[src/rtl/regfile_read_sequencer.sv]
// Source-operand read sequencer for the two-port register file. It reads rs/rt in
// one cycle and optionally rd on port 1, then returns the forwarded operands over valid/ready.
module regfile_read_sequencer #(
   parameter int DATA_W  = 32,
   parameter int INSTR_W = 32
) (
   input  logic               clk,
   input  logic               reset,
   input  logic [INSTR_W-1:0] instr_in,
   input  logic [1:0]         num_src,
   input  logic               in_valid,
   output logic               in_ready,
   output logic [4:0]         instr25_21,
   output logic [4:0]         instr20_16,
   output logic [4:0]         instr15_11,
   output logic               read1or3,
   input  logic [DATA_W-1:0]  rd1_data,
   input  logic [DATA_W-1:0]  rd2_data,
   input  logic               wb_en,
   input  logic [4:0]         wb_addr,
   input  logic [DATA_W-1:0]  wb_data,
   output logic [DATA_W-1:0]  op_a,
   output logic [DATA_W-1:0]  op_b,
   output logic [DATA_W-1:0]  op_c,
   output logic               out_valid,
   input  logic               out_ready,
   output logic               busy
);

   typedef enum logic [1:0] {IDLE, RD_AB, RD_C, DONE} state_t;

   state_t            state_q;
   logic [4:0]        rs_q, rt_q, rd_q;
   logic [1:0]        nsrc_q;
   logic [DATA_W-1:0] op_a_q, op_b_q, op_c_q;
   logic              in_ready_q, out_valid_q, busy_q, read1or3_q;

   // Only the three register fields of the instruction are kept.
   logic unused_instr_bits;
   assign unused_instr_bits = ^{instr_in[INSTR_W-1:26], instr_in[10:0]};

   function automatic logic [DATA_W-1:0] fwd(input logic [4:0] addr, input logic [DATA_W-1:0] d);
      if (addr == 5'd0)                    return '0;
      else if (wb_en && wb_addr == addr)  return wb_data;
      else                                 return d;
   endfunction

   // Handshake/mux flags are flops set alongside the state so they never glitch.
   always_ff @(posedge clk) begin
      if (reset) begin
         state_q     <= IDLE;
         rs_q        <= '0;
         rt_q        <= '0;
         rd_q        <= '0;
         nsrc_q      <= '0;
         op_a_q      <= '0;
         op_b_q      <= '0;
         op_c_q      <= '0;
         in_ready_q  <= 1'b1;
         out_valid_q <= 1'b0;
         busy_q      <= 1'b0;
         read1or3_q  <= 1'b0;
      end else begin
         case (state_q)
            IDLE: if (in_valid) begin
               rs_q       <= instr_in[25:21];
               rt_q       <= instr_in[20:16];
               rd_q       <= instr_in[15:11];
               nsrc_q     <= num_src;
               in_ready_q <= 1'b0;
               busy_q     <= 1'b1;
               if (num_src == 2'd0) begin
                  state_q     <= DONE;
                  out_valid_q <= 1'b1;
               end else begin
                  state_q <= RD_AB;
               end
            end
            RD_AB: begin
               op_a_q <= (nsrc_q >= 2'd1) ? fwd(rs_q, rd1_data) : '0;
               op_b_q <= (nsrc_q >= 2'd2) ? fwd(rt_q, rd2_data) : '0;
               op_c_q <= '0;
               if (nsrc_q == 2'd3) begin
                  state_q    <= RD_C;
                  read1or3_q <= 1'b1;
               end else begin
                  state_q     <= DONE;
                  out_valid_q <= 1'b1;
               end
            end
            RD_C: begin
               op_c_q      <= fwd(rd_q, rd1_data);
               state_q     <= DONE;
               read1or3_q  <= 1'b0;
               out_valid_q <= 1'b1;
            end
            DONE: if (out_ready) begin
               state_q     <= IDLE;
               out_valid_q <= 1'b0;
               in_ready_q  <= 1'b1;
               busy_q      <= 1'b0;
            end
            default: state_q <= IDLE;
         endcase
      end
   end

   assign in_ready   = in_ready_q;
   assign out_valid  = out_valid_q;
   assign busy       = busy_q;
   assign read1or3   = read1or3_q;
   assign instr25_21 = rs_q;
   assign instr20_16 = rt_q;
   assign instr15_11 = rd_q;
   assign op_a       = op_a_q;
   assign op_b       = op_b_q;
   assign op_c       = op_c_q;

endmodule

[config.mk]
export PLATFORM = asap7
export DESIGN_NAME = regfile_read_sequencer
export DESIGN_NICKNAME = d
export VERILOG_FILES = /design/src/rtl/regfile_read_sequencer.sv
export SDC_FILE = /design/constraint.sdc
export NUM_CORES = 1
export LEC_CHECK = 0
export BUFFER_PORTS_ARGS = -buffer_cell BUFx3_ASAP7_75t_R
export CORE_ASPECT_RATIO = 0.5
export CORE_MARGIN = 1.2
export CORE_UTILIZATION = 49
export CORNER = TC
export DETAILED_ROUTE_END_ITERATION = 7
export PLACE_DENSITY = 0.79
export SKIP_CTS_REPAIR_TIMING = 1
export SYNTH_ARGS = -nofsm -noshare
export SYNTH_HDL_FRONTEND = slang
export SYNTH_SLANG_ARGS = --single-unit
[constraint.sdc]
# times in ps, capacitances in fF
create_clock -name clk -period 290 [get_ports clk]
set_input_delay 29 -clock clk [delete_from_list [all_inputs] [get_ports clk]]
set_output_delay 29 -clock clk [all_outputs]
set_load 3 [all_outputs]
# After elaboration in Yosys (flattened, before gate mapping)
# Cells that the tools add are included.
dict set report word_totals {
  output_inout_bits 115
  regBits 119
  inputBits 140
}
dict set report classes {
  order_cmp 2
  reduce_logical 15
  eq_ne 12
  mux 26
}
# op n
set op_table {}
lappend op_table {{2-to-1 mux 32 bit} 8}
lappend op_table {{case mux 32 bit (2 select lines)} 1}
lappend op_table {{== test 5 bit} 3}
lappend op_table {{zero test 5 bit} 3}
lappend op_table {{inequality test 2 bit (second input constant)} 5}
lappend op_table {{2-to-1 mux 1 bit} 9}
lappend op_table {{case mux 2 bit (4 select lines)} 1}
lappend op_table {{== test 2 bit (second input constant)} 3}
lappend op_table {{2-to-1 mux 2 bit} 3}
lappend op_table {{case mux 1 bit (2 select lines)} 3}
lappend op_table {{AND reduction 2 bit} 3}
lappend op_table {{zero test 2 bit} 2}
lappend op_table {{case mux 1 bit (4 select lines)} 1}
lappend op_table {{AND reduction 4 bit} 1}
lappend op_table {{nonzero test 2 bit} 2}
lappend op_table {{logical AND 1 bit} 3}
lappend op_table {{AND reduction 3 bit} 1}
lappend op_table {{== test 2 x 1 -> 1 bit (second input constant)} 1}
lappend op_table {{>= comparator 2 x 1 -> 1 bit (second input constant)} 1}
lappend op_table {{>= comparator 2 bit (second input constant)} 1}

# Longest topological paths before layout
# Gate-level depths: netlist (run 1).
dict set report logic_depth {
  ltp_word 5
  ltp_mapped 7
  mapped_depth_nobuf 4
}

# Worst setup path after synthesis (run 1)
# OpenSTA, ideal clock, no wires.
dict set report synth_path {
  path_kind {register to register}
  start {register rs_q[2] (netlist: instr25_21[2])}
  end {register op_a_q[23] (netlist: op_a[23])}
  required_ps 268.7
  setup_slack_ps 5.3
  arrival_ps 263.4
  path_buffers 2
  path_stages_with_launch 7
  path_cell_list {DFFHQNx1 > AND5x1 > OR4x1 > BUFx2 > BUFx2 > OR5x1 > NAND3x1}
}
dict set report synth_between {
  elab_chain_cells 5
}
# element line_no
set synth_rtl {}
lappend synth_rtl {{start, declared} 33} ;# logic [4:0] rs_q, rt_q, rd_q;
lappend synth_rtl {{start signal, assigned} 66} ;# rs_q <= instr_in[25:21];
lappend synth_rtl {{== test 5 bit} 44} ;# else if (wb_en && wb_addr == addr) return wb_data;
lappend synth_rtl {{logical AND 1 bit} 44}
lappend synth_rtl {{2-to-1 mux 32 bit} 44}
lappend synth_rtl {{2-to-1 mux 32 bit (*)} 43} ;# if (addr == 5'd0) return '0;
lappend synth_rtl {{2-to-1 mux 32 bit (*)} 80} ;# op_a_q <= (nsrc_q >= 2'd1) ? fwd(rs_q, rd1_data) : '0;
lappend synth_rtl {{end signal, assigned} 80}
lappend synth_rtl {{end, declared} 35} ;# logic [DATA_W-1:0] op_a_q, op_b_q, op_c_q;
# Every way passes the cells marked *; elsewhere a longest branch is shown, timed or not.
# A chain may end at the register's enable or synchronous reset.

# Final worst setup path (run 1)
dict set report layout_path {
  start {register rs_q[1] (netlist: instr25_21[1])}
  end {register op_a_q[16] (netlist: op_a[16])}
}
# Same word-level chain as after synthesis.

==> results of run 1 <==
## power groups by stage
| stage | sequential (W) | clock, W | combinational [W] |
|---|---|---|---|
| after global placement | 0.000554 | 0 | 0.000342 |
| after detailed placement | 0.000554 | 0 | 0.000345 |
| final | 0.000542 | 0.000801 | 0.000385 |
| after CTS | 0.000542 | 0.000801 | 0.000347 |
| after global routing | 0.000543 | 0.000819 | 0.000397 |
| after floorplan | 0.000553 | 0 | 0.000233 |
## cell usage after synthesis (6+ instances only)
master and instances:
INVx1_ASAP7_75t_R 151, DFFHQNx1_ASAP7_75t_R 119, BUFx2_ASAP7_75t_R 83, NAND2x1_ASAP7_75t_R 70
OR2x2_ASAP7_75t_R 65, AO211x2_ASAP7_75t_R 64, NAND3x1_ASAP7_75t_R 64, OR5x1_ASAP7_75t_R 64
OA211x2_ASAP7_75t_R 50, AND2x2_ASAP7_75t_R 36, AND5x1_ASAP7_75t_R 35, OR3x1_ASAP7_75t_R 35
NOR2x1_ASAP7_75t_R 34, AO21x1_ASAP7_75t_R 24, XOR2x2_ASAP7_75t_R 13, BUFx3_ASAP7_75t_R 10
AOI21x1_ASAP7_75t_R 6, BUFx6f_ASAP7_75t_R 6, XNOR2x1_ASAP7_75t_R 6, XNOR2x2_ASAP7_75t_R 6
## worst max path at each step
stage                to  slack (ps)  cells after the start
6_report       op_a[16]           5                      5
5_1_grt        op_a[28]         0.6                      5
4_1_cts        op_a[28]          10                      5
3_5_place_dp   op_a[28]           9                      5
3_3_place_gp   op_a[29]          12                      5
2_1_floorplan  op_a[23]           5                      6
## metal layers
layer / up-vias / track usage, % / part of all wire (%)
M1: 4000 / - / -
M2: 5601 / 25.87 / 34
M3: 865 / 24.45 / 49
M4: 236 / 3.943 / 10
M5: 0 / 4.702 / 6.6
M6: 0 / 0 / 0
M7: - / 0 / 0
## worst reg2reg max path, stage delays in order, from the launching register on
cell and delay [ps]:
DFFHQNx1_ASAP7_75t_R 65, AND5x1_ASAP7_75t_R 34, OR4x1_ASAP7_75t_R 44, BUFx6f_ASAP7_75t_R 31
OR5x1_ASAP7_75t_R 78, NAND3x1_ASAP7_75t_R 19
## cell families after synthesis
family | Yosys count | synth area share (%)
flops | 119 | 28.60
simple gates | 412 | 36.06
buf+inv | 252 | 12.03
xor+xnor | 25 | 3.376
compound gates | 149 | 19.94
## flip-flops by register name, indices dropped and copies added (netlist names), 2 cells and up
register    count
nsrc_q          2
instr25_21      5
op_c           32
op_b           32
op_a           32
instr15_11      5
instr20_16      5
state_q         2
## area by class of cell
class                      instances  area [um^2]  share of cell area, %
inverter                         152        6.721                  4.187
sequential                       119        34.70                  21.61
multi-input combinational        586        72.07                  44.89
tap                               80        2.333                  1.453
timing repair buffer             429        36.87                  22.97
clock buffer                      29        7.698                  4.795
clock inverter                     2       0.1458                0.09082
## per-stage QoR
step / cell area (um^2) / setup slack (ps) / hold WS (ps)
global route: 160.5 / 0.6232 / 1.919
finish: 160.5 / 4.742 / 4.698
detailed placement: 142.5 / 9.238 / 55.09
floorplan: 121.3 / 5.287 / 40.89
global placement: 142.5 / 11.91 / 55.36
CTS: 150.4 / 9.983 / -27.80
==> results.txt, run 1 <==
----------------------------------------------------
[Outcome]
  Run status ... completed

[Routing]
  WL M4 ... about 370 um
  Total via count after detailed routing ... roughly 11,000
  Post-route antenna net violation count ... 0
  Post-route DRC ... 0
  Total M3 wirelength after detailed routing ... between 1500 and 2000 um
  Via density per instance ... 7.661
  Routed length on M2 ... 1215 um
  DRT iter0 DRCs ... 215
  Routed Wire Length ... ~3500 um
  Length of the first detailed-routing pass in iterations ... 4
  Average wire length per cell after detail routing ... 2.538 um

[Pwr]
  Power Density ... about 11,000 nW/um^2
  Standby leakage power ... between 150 and 200 nW
  Clock share of power ... a little under half
  Relative contribution of sequential cells to total power ... 31.4%
  Highest ir drop seen on vdd ... 6.464 mV
  Total power consumption of the routed design ... about 0.0017 W
  Combinational group share of total power ... between 20% and 30%
  Net Sw Power ... about 0.00047 W
  Internal cell power ... ~0.0013 W
  Switching share of total power ... a little over a quarter

[Floorplan]
  Ports ... around 260
  Die boundary height ... around 14 um
  Number of placement rows ... 40
  Area of the placeable core ... 239.7 um^2
  Horizontal extent of the die ... 24.66 um
  Effective utilization at floorplan ... ~50%
  Die Area ... approximately 330 um^2

[Critical path]
  Number of cell instances on the worst register-to-register path ... 5
  Worst stage delay on the critical path ... about 65 ps
  Critical path launch point ... instr25_21[1]
  Slack of the worst reg-to-reg path ... roughly 4.7 ps
  Total buffers and inverters traversed by the critical path ... 1
  Cell at the slowest stage of the critical path ... DFFHQNx1_ASAP7_75t_R
  Cell type group with the largest total delay on the critical path ... simple AND/OR/NAND/NOR gates
  Worst Setup Start Kind ... register
  Critical path class ... register to register
  Arrival time at the worst endpoint ... around 350 ps
  CP Data Required Time ... around 350 ps
  FF-to-FF End ... op_a[16]
  Maximum fanout encountered on the critical timing path ... 36
  CP endpoint kind ... register
  Startpoint of the lowest-slack register-to-register path ... instr25_21[1]
  Series of cell instances along the critical path ... AND5x1 -> OR4x1 -> BUFx6f -> OR5x1 -> NAND3x1

[Yosys]
  Portion of the post-synthesis area used by sequential elements ... between 20% and 30%
  Cell count after synthesis ... 957
  #FFs+latches synth ... roughly 120
  Portion of synthesized cell area occupied by the leading cell type ... between 20 and 30%
  Post-Syn Nets ... between 1,000 and 1,500
  Share of async-settable or async-resettable flops after synthesis ... 0%
  Area leader, netlist ... DFFHQNx1_ASAP7_75t_R
  Cell area after synthesis ... ~120 um^2
  Syn Area/Cell ... ~0.13 um^2
  Leading post-synthesis cells by cell area ... DFFHQNx1_ASAP7_75t_R 29%, AO211x2_ASAP7_75t_R 12%, NAND3x1_ASAP7_75t_R 8.5%, OR5x1_ASAP7_75t_R 6.2%, INVx1_ASAP7_75t_R 5.4%
  Synth cell types ... 27
  Syn. warnings ... 1
  Most used flip-flop cell after synthesis ... DFFHQNx1_ASAP7_75t_R

[Clock network]
  Worst-skew pair later-pin latency ... 77 ps
  TritonCTS clock tree ... built
  H-tree depth ... 4
  Clk sinks ... roughly 120
  Number of buffers on the longest clock path ... 2
  Number of CTS-inserted buffers ... 17
  Clock root buffer ... BUFx8_ASAP7_75t_R
  Clock transition time at the flip-flop clock pins of the worst setup and hold paths ... around 11 ps

[Final layout]
  Post-synthesis to final-layout area growth ... 32.30%
  Finished Core Util ... 66.98%
  Diode count ... 0
  Net count of the finished layout ... 1,445
  Most frequent standard cell in the layout excluding fill and tap cells ... BUFx3_ASAP7_75t_R
  Non-Filler Instances ... 1,397
  Commonest cells after routing, fill and taps aside ... 270 x BUFx3_ASAP7_75t_R, 150 x INVx1_ASAP7_75t_R, 139 x BUFx2_ASAP7_75t_R, 119 x DFFHQNx1_ASAP7_75t_R, 70 x NAND2x1_ASAP7_75t_R
  Number of inserted filler cells in the final layout ... between 1,000 and 1,500
  Fraction of layout cells with a size suffix above 1 ... between 50% and 60%

[STA]
  Final number of max-transition violations ... 0
  Aggregate negative setup slack ... 0 ps
  Unrepaired setup endpoints after global routing ... false
  Final clock skew ... 5.425 ps
  Share of the clock period used by the worst path ... between 90% and 100%
  Relative slew margins ... 55.85%
  Count of endpoints failing hold in the final timing report ... 0
  Achievable frequency ... 3506 MHz
  Min Tclk post-route ... around 290 ps
  Worst-margin pin slew ... between 100 and 150 ps
  Endpoints failing setup ... 0

[Hold path]
  Worst Hold Path EP ... nsrc_q[1]
  Number of cells on the worst hold path ... 3
  Min-delay src ... num_src[1]
  Worst hold path class ... input port to register

[Job]
  Number of maximum-capacitance violations ... 0

[Global routing]
  Maximum number of pins on one net before global-route repair ... between 60 and 70
  Via count of the first global-routing pass ... around 9,600
  Tot GR Track Use ... roughly an eighth
  Global-route congestion overflow total ... 0
  Wire length of the first global-routing pass ... ~5100 um

[Place]
  Post-placement cell count ... ~1,200
  Final HPWL from detailed placement ... roughly 2400 um
  Placer Congestion ... about 0.57
  Quantity of I/O buffers inserted on ports ... around 240

----------------------------------------------------
Note: power is estimated with default switching activity, not from simulation.
==> run 2: changes to the inputs <==
- CORE_UTILIZATION: 49 -> 55
- PLACE_DENSITY: 0.79 -> 0.83
- clock period: 290 -> 280 ps (I/O delays scaled with it)
==> run 2 against run 1 <==
  * The run now ends with negative setup slack unresolved
  * Die area fell by 9.5%
  * Setup slack got worse by 11 ps
  * Power shrank 7.9%
  * Non-clock buffer count grew 9
  * Largest power group unchanged
  * Routed wire length decreased by 1.8%
  * Critical path type unchanged
==> results.txt, run 2 (same netlist as run 1, synthesis figures left out) <==
----------------------------------------------------
[Outcome]
  Run status ... finished, violations left
  Violations in the final reports ... negative setup slack

[Place]
  Placed standard-cell area ... 143.1 um^2 (+0.39%)
  Final HPWL from detailed placement ... 2377 um (-2.2%)
  Placer Congestion ... 0.5925 (+3.4%)
  Quantity of I/O buffers inserted on ports ... 237 (unchanged)

[Floorplan]
  Effective utilization at floorplan ... 56.45% (+5.8 points)
  Horizontal extent of the die ... 23.41 um (-5.1%)
  Die boundary height ... 12.90 um (-4.6%)
  Area of the placeable core ... 215.0 um^2 (-10%)
  Number of placement rows ... 38 (-5.0%)
  Die Area ... 302.0 um^2 (-9.5%)
  Ports ... 255 (unchanged)

[Global routing]
  Via count of the first global-routing pass ... 9,457 (-1.9%)
  Maximum number of pins on one net before global-route repair ... 65 (unchanged)
  Global-route congestion overflow total ... 0 (unchanged)
  Tot GR Track Use ... 12.49% (+0.41 points)
  Wire length of the first global-routing pass ... 4883 um (-4.4%)

[Clock network]
  Clock transition time at the flip-flop clock pins of the worst setup and hold paths ... 15 ps (+4 ps)
  Number of CTS-inserted buffers ... 17 (unchanged)
  Clk sinks ... 119 (unchanged)
  Worst-skew pair later-pin latency ... 84 ps (+7 ps)
  Clock root buffer ... BUFx4_ASAP7_75t_R
  H-tree depth ... 4 (unchanged)
  Number of buffers on the longest clock path ... 2 (unchanged)
  TritonCTS clock tree ... built

[Final layout]
  Post-synthesis to final-layout area growth ... 31.40%
  Fraction of layout cells with a size suffix above 1 ... 53.35% (+0.35 points)
  Number of inserted filler cells in the final layout ... 957 (-14%)
  Area taken by multi-input logic gates ... 72.07 um^2 (unchanged)
  Most frequent standard cell in the layout excluding fill and tap cells ... BUFx3_ASAP7_75t_R
  Area of all placed cells without fillers ... 159.4 um^2 (-0.68%)
  Commonest cells after routing, fill and taps aside ... 270 x BUFx3_ASAP7_75t_R, 150 x INVx1_ASAP7_75t_R, 143 x BUFx2_ASAP7_75t_R, 119 x DFFHQNx1_ASAP7_75t_R, 70 x NAND2x1_ASAP7_75t_R
  Diode count ... 0 (unchanged)
  Net count of the finished layout ... 1,454 (+0.62%)
  Footprint of the flip-flops and latches ... 34.70 um^2 (unchanged)

[Critical path]
  CP Data Required Time ... 349 ps (-3 ps)
  Maximum fanout encountered on the critical timing path ... 41 (+14%)
  Critical path class ... register to register
  Arrival time at the worst endpoint ... 355 ps (+8 ps)
  Startpoint of the lowest-slack register-to-register path ... instr20_16[4]
  CP endpoint kind ... register
  Critical path launch point ... instr20_16[4]
  Worst Setup Start Kind ... register

[Routing]
  DRT iter0 DRCs ... 286 (+33%)
  Post-route antenna net violation count ... 0 (unchanged)
  Post-route DRC ... 0 (unchanged)
  Average wire length per cell after detail routing ... 2.480 um (-2.3%)
  Routed Wire Length ... 3480 um (-1.8%)
  Total via count after detailed routing ... 10,777 (+0.70%)
  Via density per instance ... 7.681 (+0.27%)
  Length of the first detailed-routing pass in iterations ... 4 (unchanged)

[Hold path]
  Min-delay src ... rd1_data[12]
  Worst hold path class ... input port to register

[STA]
  Achievable frequency ... 3493 MHz (-0.37%)
  Post-layout worst setup margin ... -6.318 ps (-11.06 ps)
  Count of endpoints failing hold in the final timing report ... 0 (unchanged)
  Unrepaired setup endpoints after global routing ... true
  Final number of max-transition violations ... 0 (unchanged)
  Min Tclk post-route ... 286.3 ps (+1.060 ps)
  Post-Route Hold Slack ... 1.924 ps (-2.774 ps)
  Share of the clock period used by the worst path ... 102.3% (+3.9 points)
  Endpoints failing setup ... 16 (+16)
  Relative slew margins ... 69.35% (+14 points)
  Worst-margin pin slew ... 98.08 ps (-43.21 ps)
  Final clock skew ... 5.054 ps (-0.3714 ps)

[Pwr]
  Standby leakage power ... 160.0 nW (-1.1%)
  Highest ir drop seen on vdd ... 4.794 mV (-26%)
  Power Density ... 9977 nW/um^2 (-7.3%)

[Job]
  Number of maximum-capacitance violations ... 0 (unchanged)

----------------------------------------------------
==> run 2: worst max-delay path, cell delays in order, from the launching register on <==
cell                  delay, ps
DFFHQNx1_ASAP7_75t_R         61
AND5x1_ASAP7_75t_R           30
OR4x1_ASAP7_75t_R            45
BUFx10_ASAP7_75t_R           33
OR5x1_ASAP7_75t_R            60
NAND3x1_ASAP7_75t_R          21
==> run 2: path summary, 6_finish.rpt <==
kind,to,slack (ps),cells after the start
worst max-delay path,op_b[9],-6,5
worst max register to register,op_b[9],-6,5
worst min register to register,out_valid,56,1
worst min-delay path,op_a[12],2,5
==> run 2: layout make-up <==
cell class	instances	share of cell area [%]
clock buffer	30	3.511
clock inverter	2	0.09144
inverter	152	4.215
multi-input combinational	586	45.20
sequential	119	21.76
tap	76	1.390
timing repair buffer	438	23.83
==> run 2: power breakdown <==
group	leakage, nW	internal, W	switching, W	total (W)
sequential	26.3	0.000541	0.0000173	0.000559
clock	8.32	0.000404	0.000223	0.000627
combinational	125	0.000189	0.000216	0.000405
total	160	0.00113	0.000456	0.00159
==> run 2: stage by stage <==
| step | std cells | power [W] | util, % | setup WS (ps) | setup TNS [ps] |
|---|---|---|---|---|---|
| 3_3_place_gp | 1228 | 0.0009313 | 66.56 | 7.884 | 0 |
| 2_1_floorplan | 957 | 0.0008140 | - | -3.529 | -70.58 |
| 3_5_place_dp | 1228 | 0.0009351 | 66.56 | 3.355 | 0 |
| 4_1_cts | 1260 | 0.001546 | 69.23 | -0.8746 | -0.8746 |
| 5_1_grt | 1403 | 0.001622 | 74.17 | -6.241 | -82.96 |
| 6_report | 1403 | 0.001591 | 74.17 | -6.318 | -54.37 |
==> run 2: routing by layer <==
layer	wire [um]	vias to the layer above	track usage (%)
M7	1	-	0
M6	0	2	0
M5	210	2	5.049
M4	402	238	3.435
M3	1687	991	25.08
M2	1177	5530	27.44
M1	-	4014	-
==> run 3: changes to the inputs <==
- CORE_MARGIN: 1.2 -> 1
- SLEW_MARGIN: default -> 10
==> run 3 against run 2 <==
  * The run still ends with negative setup slack unresolved
  * Routed wire length is 3.3% lower
  * Power is 2.3% higher
  * Combinational power hardly changed
  * Critical path type unchanged
  * Largest power group unchanged
==> results.txt, run 3 (same netlist as run 1, synthesis figures left out) <==
----------------------------------------------------
[Critical path]
  FF-to-FF End ... op_a[18]
  Worst Setup Start Kind ... register
  Critical path class ... register to register
  Arrival time at the worst endpoint ... 363 ps (+8 ps)
  Maximum fanout encountered on the critical timing path ... 37 (-9.8%)
  Number of cell instances on the worst register-to-register path ... 5 (unchanged)
  CP Data Required Time ... 349 ps (about the same)
  Startpoint of the lowest-slack register-to-register path ... instr25_21[3]
  Slack of the worst reg-to-reg path ... -14 ps (-8 ps)
  CP endpoint kind ... register

[Final layout]
  Most frequent standard cell in the layout excluding fill and tap cells ... BUFx3_ASAP7_75t_R
  Net count of the finished layout ... 1,472 (+1.2%)
  Commonest cells after routing, fill and taps aside ... 277 x BUFx3_ASAP7_75t_R, 154 x BUFx2_ASAP7_75t_R, 150 x INVx1_ASAP7_75t_R, 119 x DFFHQNx1_ASAP7_75t_R, 70 x NAND2x1_ASAP7_75t_R
  Area of all placed cells without fillers ... 161.1 um^2 (+1.1%)
  Non-Filler Instances ... 1,420 (+1.2%)
  Diode count ... 0 (unchanged)
  Post-synthesis to final-layout area growth ... 32.79%
  Fraction of layout cells with a size suffix above 1 ... 53.94% (+0.59 points)
  Number of inserted filler cells in the final layout ... 941 (-1.7%)

[Place]
  Placed standard-cell area ... 143.6 um^2 (+0.39%)
  Quantity of I/O buffers inserted on ports ... 237 (unchanged)
  Post-placement cell count ... 1,235 (+0.57%)
  Final HPWL from detailed placement ... 2322 um (-2.3%)
  Placer Congestion ... 0.5688 (-4.0%)

[Routing]
  Length of the first detailed-routing pass in iterations ... 6 (+2)
  Routed Wire Length ... 3366 um (-3.3%)
  DRT iter0 DRCs ... 317 (+11%)
  Post-route DRC ... 0 (unchanged)
  Via density per instance ... 7.620 (-0.79%)
  Post-route antenna net violation count ... 0 (unchanged)
  Total M3 wirelength after detailed routing ... 1617 um (-4.1%)
  Average wire length per cell after detail routing ... 2.370 um (-4.4%)
  Routed length on M2 ... 1140 um (-3.1%)
  Total via count after detailed routing ... 10,821 (+0.41%)
  WL M4 ... 401 um (-0.25%)

[Pwr]
  Standby leakage power ... 162.5 nW (+1.5%)
  Highest ir drop seen on vdd ... 5.045 mV (+5.2%)
  Power Density ... 10,100 nW/um^2 (+1.3%)

[STA]
  Count of endpoints failing hold in the final timing report ... 0 (unchanged)
  Post-Route Hold Slack ... 1.073 ps (-0.8506 ps)
  Unrepaired setup endpoints after global routing ... true
  Min Tclk post-route ... 294.4 ps (+8.129 ps)
  Final clock skew ... 5.413 ps (+0.3594 ps)
  Aggregate negative setup slack ... -150.4 ps (-96.01 ps)
  Endpoints failing setup ... 23 (+7)
  Post-layout worst setup margin ... -14.45 ps (-8.129 ps)
  Worst-margin pin slew ... 96.28 ps (-1.795 ps)
  Achievable frequency ... 3396 MHz (-2.8%)
  Share of the clock period used by the worst path ... 105.2% (+2.9 points)
  Final number of max-transition violations ... 0 (unchanged)
  Relative slew margins ... 69.91% (+0.56 points)

[Global routing]
  Tot GR Track Use ... 13.00% (+0.51 points)
  Via count of the first global-routing pass ... 9,582 (+1.3%)
  Maximum number of pins on one net before global-route repair ... 65 (unchanged)
  Wire length of the first global-routing pass ... 4762 um (-2.5%)
  Global-route congestion overflow total ... 0 (unchanged)

[Clock network]
  Worst-skew pair later-pin latency ... 85 ps (about the same)
  Number of buffers on the longest clock path ... 2 (unchanged)
  H-tree depth ... 4 (unchanged)
  Number of CTS-inserted buffers ... 17 (unchanged)
  Clk sinks ... 119 (unchanged)
  Clock transition time at the flip-flop clock pins of the worst setup and hold paths ... 15 ps (about the same)
  TritonCTS clock tree ... built
  Clock root buffer ... BUFx4_ASAP7_75t_R

[Hold path]
  Worst hold path class ... input port to register
  Min-delay src ... wb_data[2]
  Worst Hold Path EP ... op_a[2]
  Number of cells on the worst hold path ... 5 (unchanged)

[Floorplan]
  Die Area ... 287.6 um^2 (-4.8%)
  Ports ... 255 (unchanged)
  Die boundary height ... 12.50 um (-3.1%)
  Effective utilization at floorplan ... 56.45% (unchanged)
  Area of the placeable core ... 215.0 um^2 (unchanged)
  Number of placement rows ... 38 (unchanged)
  Horizontal extent of the die ... 23.01 um (-1.7%)

[Job]
  Number of maximum-capacitance violations ... 0 (unchanged)

[Outcome]
  Violations in the final reports ... negative setup slack
  Run status ... finished, violations left

----------------------------------------------------
[run 3: layer usage]
metal	GRT usage [%]	share of wire (%)
M6	0	0
M2	28.46	34
M7	0	0
M4	4.071	12
M3	26.31	48
M5	4.493	6.1
[run 3: report_power, final]
group	internal (W)	switching, W
combinational	0.000192	0.000215
clock	0.000445	0.000216
sequential	0.000541	0.0000180
total	0.00118	0.000449
[run 3: stage by stage]
stage	util [%]	setup WS [ps]	total power, W
after floorplan	-	-3.529	0.0008140
after detailed placement	66.82	0.7919	0.0009361
after CTS	69.67	1.668	0.001584
final	74.96	-14.45	0.001628
after global routing	74.96	-11.87	0.001662
after global placement	66.82	3.667	0.0009317
[run 3: worst max-delay path by stage]
stage	endpoint	start	depth (start not counted)
after global routing	op_a[18]	instr25_21[3]	5
after detailed placement	op_a[18]	instr25_21[3]	5
after global placement	op_a[13]	instr25_21[3]	5
after floorplan	op_a[10]	instr25_21[2]	6
after CTS	op_a[18]	instr25_21[3]	5
final	op_a[18]	instr25_21[3]	5
[run 3: layout make-up]
type | instances | area, um^2 | share of cell area (%)
Sequential cell | 119 | 34.70 | 21.53
Timing Repair Buffer | 456 | 39.31 | 24.39
Inverter | 152 | 6.721 | 4.171
Clock inverter | 1 | 0.07290 | 0.04524
Multi-Input combinational cell | 586 | 72.07 | 44.72
Clock buffer | 30 | 6.051 | 3.755
Tap cell | 76 | 2.216 | 1.375
[run 3: critical path: stages (launching register included)]
cell and delay (ps):
DFFHQNx1_ASAP7_75t_R 66, AND5x1_ASAP7_75t_R 36, OR4x1_ASAP7_75t_R 45, BUFx10_ASAP7_75t_R 32
OR5x1_ASAP7_75t_R 60, NAND3x1_ASAP7_75t_R 18
